<file path="src/rtl/boot_sequencer_pkg.sv">
// Shared boot-sequencer definitions: state encoding, clock-derived timing defaults, helpers.
package boot_sequencer_pkg;

  localparam int CLOCK_HZ                = 48_000_000;
  localparam int DEFAULT_DEBOUNCE_CYCLES = CLOCK_HZ / 100;  // 10 ms
  localparam int DEFAULT_WARMUP_CYCLES   = CLOCK_HZ / 10;   // 100 ms
  localparam int DEFAULT_LOAD_TIMEOUT    = CLOCK_HZ;        // 1 s

  typedef enum logic [2:0] {
    BOOT_IDLE     = 3'd0,
    BOOT_DEBOUNCE = 3'd1,
    BOOT_LATCH    = 3'd2,
    BOOT_LOAD     = 3'd3,
    BOOT_WARMUP   = 3'd4,
    BOOT_READY    = 3'd5,
    BOOT_ERROR    = 3'd6
  } boot_state_t;

  function automatic int max3(input int a, input int b, input int c);
    int m;
    m = (a > b) ? a : b;
    return (m > c) ? m : c;
  endfunction

endpackage

</file>
<file path="src/rtl/boot_sequencer_sync_2ff.sv">
// Generic two-flop synchroniser for asynchronous board inputs; flops clear on reset.
module sync_2ff #(
  parameter int               WIDTH       = 1,
  parameter logic [WIDTH-1:0] RESET_VALUE = '0
) (
  input  logic             clk,
  input  logic             reset_n,
  input  logic [WIDTH-1:0] d,
  output logic [WIDTH-1:0] q
);

  logic [WIDTH-1:0] meta;

  always_ff @(posedge clk) begin
    if (!reset_n) begin
      meta <= RESET_VALUE;
      q    <= RESET_VALUE;
    end else begin
      meta <= d;
      q    <= meta;
    end
  end

endmodule

</file>
<file path="src/rtl/boot_sequencer.sv">
// Power-up controller: debounces power_good, latches the image select, drives the SPI loader,
// waits out the bubble warm-up and then enables the bubble interface.
module boot_sequencer
  import boot_sequencer_pkg::*;
#(
  parameter int DEBOUNCE_CYCLES = DEFAULT_DEBOUNCE_CYCLES,
  parameter int WARMUP_CYCLES   = DEFAULT_WARMUP_CYCLES,
  parameter int LOAD_TIMEOUT    = DEFAULT_LOAD_TIMEOUT
) (
  input  logic        master_clock,
  input  logic        reset_n,
  input  logic        power_good,
  input  logic [2:0]  image_dip_switch,
  input  logic        flash_error,
  input  logic        loader_done,
  output logic        loader_start,
  output logic [2:0]  image_number,
  output logic        bubble_interface_enable,
  output logic        temperature_low,
  output logic        boot_error,
  output boot_state_t state
);

  if (DEBOUNCE_CYCLES < 2 || WARMUP_CYCLES < 2 || LOAD_TIMEOUT < 2) begin : g_param_check
    $error("boot_sequencer: all cycle parameters must be >= 2");
  end

  localparam int MAX_CYCLES = max3(DEBOUNCE_CYCLES, WARMUP_CYCLES, LOAD_TIMEOUT);
  localparam int CNT_W      = $clog2(MAX_CYCLES) + 1;

  localparam logic [CNT_W-1:0] DEBOUNCE_LAST = CNT_W'(DEBOUNCE_CYCLES - 1);
  localparam logic [CNT_W-1:0] WARMUP_LAST   = CNT_W'(WARMUP_CYCLES - 1);
  localparam logic [CNT_W-1:0] LOAD_LAST     = CNT_W'(LOAD_TIMEOUT - 1);

  logic             pg_s;
  logic [CNT_W-1:0] count;

  sync_2ff #(
    .WIDTH       (1),
    .RESET_VALUE (1'b0)
  ) u_pg_sync (
    .clk     (master_clock),
    .reset_n (reset_n),
    .d       (power_good),
    .q       (pg_s)
  );

  // Loader handshake: loader_start is a one-cycle request issued once per boot (the cycle after
  // LATCH); the loader answers with either a one-cycle loader_done pulse or a flash_error level.
  // Both answers are sampled only in LOAD; flash_error wins a same-cycle tie.
  always_ff @(posedge master_clock) begin
    if (!reset_n) begin
      state                   <= BOOT_IDLE;
      count                   <= '0;
      loader_start            <= 1'b0;
      image_number            <= 3'b000;
      bubble_interface_enable <= 1'b1;
      temperature_low         <= 1'b1;
      boot_error              <= 1'b0;
    end else begin
      loader_start <= 1'b0;
      if (!pg_s) begin
        // Power loss beats every other transition; image_number is kept for inspection.
        state                   <= BOOT_IDLE;
        count                   <= '0;
        bubble_interface_enable <= 1'b1;
        temperature_low         <= 1'b1;
        boot_error              <= 1'b0;
      end else begin
        unique case (state)
          BOOT_IDLE: begin
            count <= '0;
            state <= BOOT_DEBOUNCE;
          end
          BOOT_DEBOUNCE: begin
            if (count == DEBOUNCE_LAST) begin
              count <= '0;
              state <= BOOT_LATCH;
            end else begin
              count <= count + 1'b1;
            end
          end
          BOOT_LATCH: begin
            image_number <= ~image_dip_switch;
            loader_start <= 1'b1;
            count        <= '0;
            state        <= BOOT_LOAD;
          end
          BOOT_LOAD: begin
            if (flash_error) begin
              boot_error <= 1'b1;
              state      <= BOOT_ERROR;
            end else if (loader_done) begin
              count <= '0;
              state <= BOOT_WARMUP;
            end else if (count == LOAD_LAST) begin
              boot_error <= 1'b1;
              state      <= BOOT_ERROR;
            end else begin
              count <= count + 1'b1;
            end
          end
          BOOT_WARMUP: begin
            if (count == WARMUP_LAST) begin
              bubble_interface_enable <= 1'b0;
              temperature_low         <= 1'b0;
              state                   <= BOOT_READY;
            end else begin
              count <= count + 1'b1;
            end
          end
          BOOT_READY: begin
            state <= BOOT_READY;
          end
          BOOT_ERROR: begin
            state <= BOOT_ERROR;
          end
          default: begin
            count <= '0;
            state <= BOOT_IDLE;
          end
        endcase
      end
    end
  end

endmodule

</file>
<file path="config.mk">
export PLATFORM = asap7
export DESIGN_NAME = boot_sequencer
export DESIGN_NICKNAME = d
export VERILOG_FILES = /design/src/rtl/boot_sequencer_pkg.sv /design/src/rtl/boot_sequencer_sync_2ff.sv /design/src/rtl/boot_sequencer.sv
export SDC_FILE = /design/constraint.sdc
export NUM_CORES = 1
export LEC_CHECK = 0
export BUFFER_PORTS_ARGS = -buffer_cell BUFx2_ASAP7_75t_R
export CAP_MARGIN = 10
export CELL_PAD_IN_SITES_DETAIL_PLACEMENT = 0
export CELL_PAD_IN_SITES_GLOBAL_PLACEMENT = 1
export CORE_ASPECT_RATIO = 1.2
export CORE_UTILIZATION = 45
export CORNER = TC
export DETAILED_ROUTE_END_ITERATION = 16
export PLACE_DENSITY = 0.81
export SYNTH_ARGS = -nofsm -noshare
export SYNTH_HDL_FRONTEND = slang
export SYNTH_SLANG_ARGS = --single-unit
</file>
<file path="constraint.sdc">
# times in ps, capacitances in fF
create_clock -name master_clock -period 900 [get_ports master_clock]
set_input_delay 45 -clock master_clock [delete_from_list [all_inputs] [get_ports master_clock]]
set_output_delay 45 -clock master_clock [all_outputs]
set_load 2 [all_outputs]
</file>
==> metrics.cfg <==
[status]
status = completed

[power_and_ir_drop]
power_uw = 83.2
p_leak_uw = 0.0312
ir_worst_vdd_mv = 0.661
power_per_cell_area_nw_per_um2 = 2380

[worst_setup_path]
worstPathArrival_ps = 454
worstPathMaxFanout = 19
slowest_stage = NAND2x1
worstSetupEndpointType = flop
cp.required_ps = 947
cp-start-kind = flop
path_cells = OR5x1 -> NOR2x1 -> AND5x1 -> AOI21x1 -> NAND2x1 -> OA21x2 -> OA211x2
slowest_delay_ps = 77
critical_path_class = reg2reg

[timing]
worst_pin_slew_ps = 141
fmax_ghz = 2.46
tns_ps = 0
max_slew_margin_pct = 55.9
slew_violations = 0
final_hold_viol_count = 0
rsz0062_at_grt = no
setup_violations = 0
whs_ps = 5.80
min_period_over_period_pct = 45.2
finClkSkew_ps = 5.47
final.min_clock_period_ps = 407
timing.final.ws_setup_ps = 493

[final_layout]
layout.nets = 301
diodes = 0
seqCellArea_sq_um = 11.1
multi_input_area_sq_um = 17.8
n_fill_cell = 382
fin_util_pct = 51.2
drive_gt1_share_pct = 20.4
layout-area-overhead-vs-synth_pct = 9.14

[cts]
cts_tree = done
cts_setup_buffers = 0
hold_buffers = 0
root_buffer = BUFx2
clk-insertion-delay-late_ps = 54
clk_pin_slew_ps = 36
cts_buffer_depth = 2
htree_levels = 2
clkSinkCount = 38
cts_buffers = 5
cts.repair.resized = 0

[global_routing]
grt_use_total_pct = 7.31
m2_usage_pct = 16.5
overflow = 0
m3_usage_pct = 15.2
globalRoute.busiestLayer = M2
grt_pass1_vias = 2265
grt_max_degree = 40
grt_pass1_wl_microns = 1040
use_m4_pct = 1.38

[routing]
vias = 2538
drtAntennaViolNets = 0
first_pass_iters = 3
drt-initial-drc-count = 82
wl_per_cell_microns = 1.79
vias_per_cell = 7.05
wirelength_microns = 643
drcViolationCount = 0

[floorplanning]
die_x_microns = 9.71
die_y_microns = 11.2
fp.dieArea_sq_um = 109
core-area_sq_um = 68.3
start_util_pct = 46.9
io_pins = 18
core.rowCount = 33

[synth]
avgSynthCellArea_sq_um = 0.114
synth_area_sq_um = 32.1
async_reset_ff_share_pct = 0
yosysSeqAreaShare_pct = 34.5
synth.most_common_cell = INVx1
synth_cells = 282
yosysTopAreaCellShare_pct = 34.5
netlist-cell-type-count = 25
synth_warnings = 1
synthFlopType = DFFHQNx1
synth_commonest_cells = INVx1, DFFHQNx1, AO21x1
synth-seq-cells = 38
yosys.area.top_type = DFFHQNx1
syn_nets = 290
ys_top_cells_by_area = DFFHQNx1, INVx1, AO21x1

[placed_design]
routabilityCongestion = 0.545
place_hpwl_microns = 466
port_buffers = 17
place_ws_ps = 493

[hold_path]
min_path_type = in2reg

[flow_run]
cap_violations = 0

-- layout make-up --
type	instances	area share, %
clock buffer	8	2.17
inverter	50	6.25
multi-input combinational	181	50.9
sequential	38	31.7
tap	66	5.50
timing repair buffer	17	3.54
-- state kept, by name, indices dropped and copies added, names as in the netlist --
register and count:
u_pg_sync.q 1, image_number 3, boot_error 1, loader_start 1, temperature_low 1, u_pg_sync.meta 1, state 3, count 27
-- worst paths after layout --
kind              cells after the start  slack (ps)              end       startpoint
setup / recovery                      7         493         count[5]         count[0]
hold / removal                        2           6   u_pg_sync.meta       power_good
setup reg to reg                      7         493         count[5]         count[0]
hold reg to reg                       1          51  temperature_low  temperature_low
-- cells in the final DEF, fill, tap and decap left out, types with 2 or more instances in the layout --
master,count
OR2x2,9
AND2x2,10
AND3x1,19
AND5x1,6
NOR3x1,2
OAI21x1,3
OR3x1,19
AO21x1,23
BUFx2,23
OR4x1,10
AND4x1,19
DFFHQNx1,38
AO32x1,12
INVx1,50
AOI21x1,5
NAND2x1,12
OA211x2,6
NOR2x1,11
OA21x2,8
OR5x1,3
-- routing by layer --
| metal | routed length, microns | part of all wire [%] |
|---|---|---|
| M2 | 268 | 42 |
| M3 | 317 | 49 |
| M4 | 40 | 6.2 |
| M5 | 16 | 2.5 |
| M6 | 0 | 0 |
| M7 | 0 | 0 |
-- cell families after synthesis --
| group | count (synthesis) | share of synthesized area (%) |
|---|---|---|
| simple gates | 121 | 35.8 |
| xor+xnor | 2 | 1.00 |
| flops | 38 | 34.5 |
| compound gates | 58 | 18.7 |
| buf+inv | 63 | 9.91 |
-- metrics by stage --
| stage | std cells | cell area, sq um |
|---|---|---|
| finish | 360 | 35.0 |
| global route | 360 | 35.0 |
| floorplan | 282 | 32.1 |
| CTS | 360 | 35.0 |
| detailed placement | 352 | 34.2 |
| global placement | 352 | 34.2 |
-- critical path, delay by kind of cell, from the launching register on --
family             cells  cell delay [ps]
AOI/OAI and AO/OA      3              104
and+or+nand+nor        4              220
DFF                    1               72
-- power by group --
group          total, uW  internal [uW]  switching [uW]
combinational       3.23           1.32            1.89
clock               30.1           13.4            16.7
sequential          49.8           49.7           0.174
total               83.2           64.4            18.8
(Power assumes the default switching activity.)
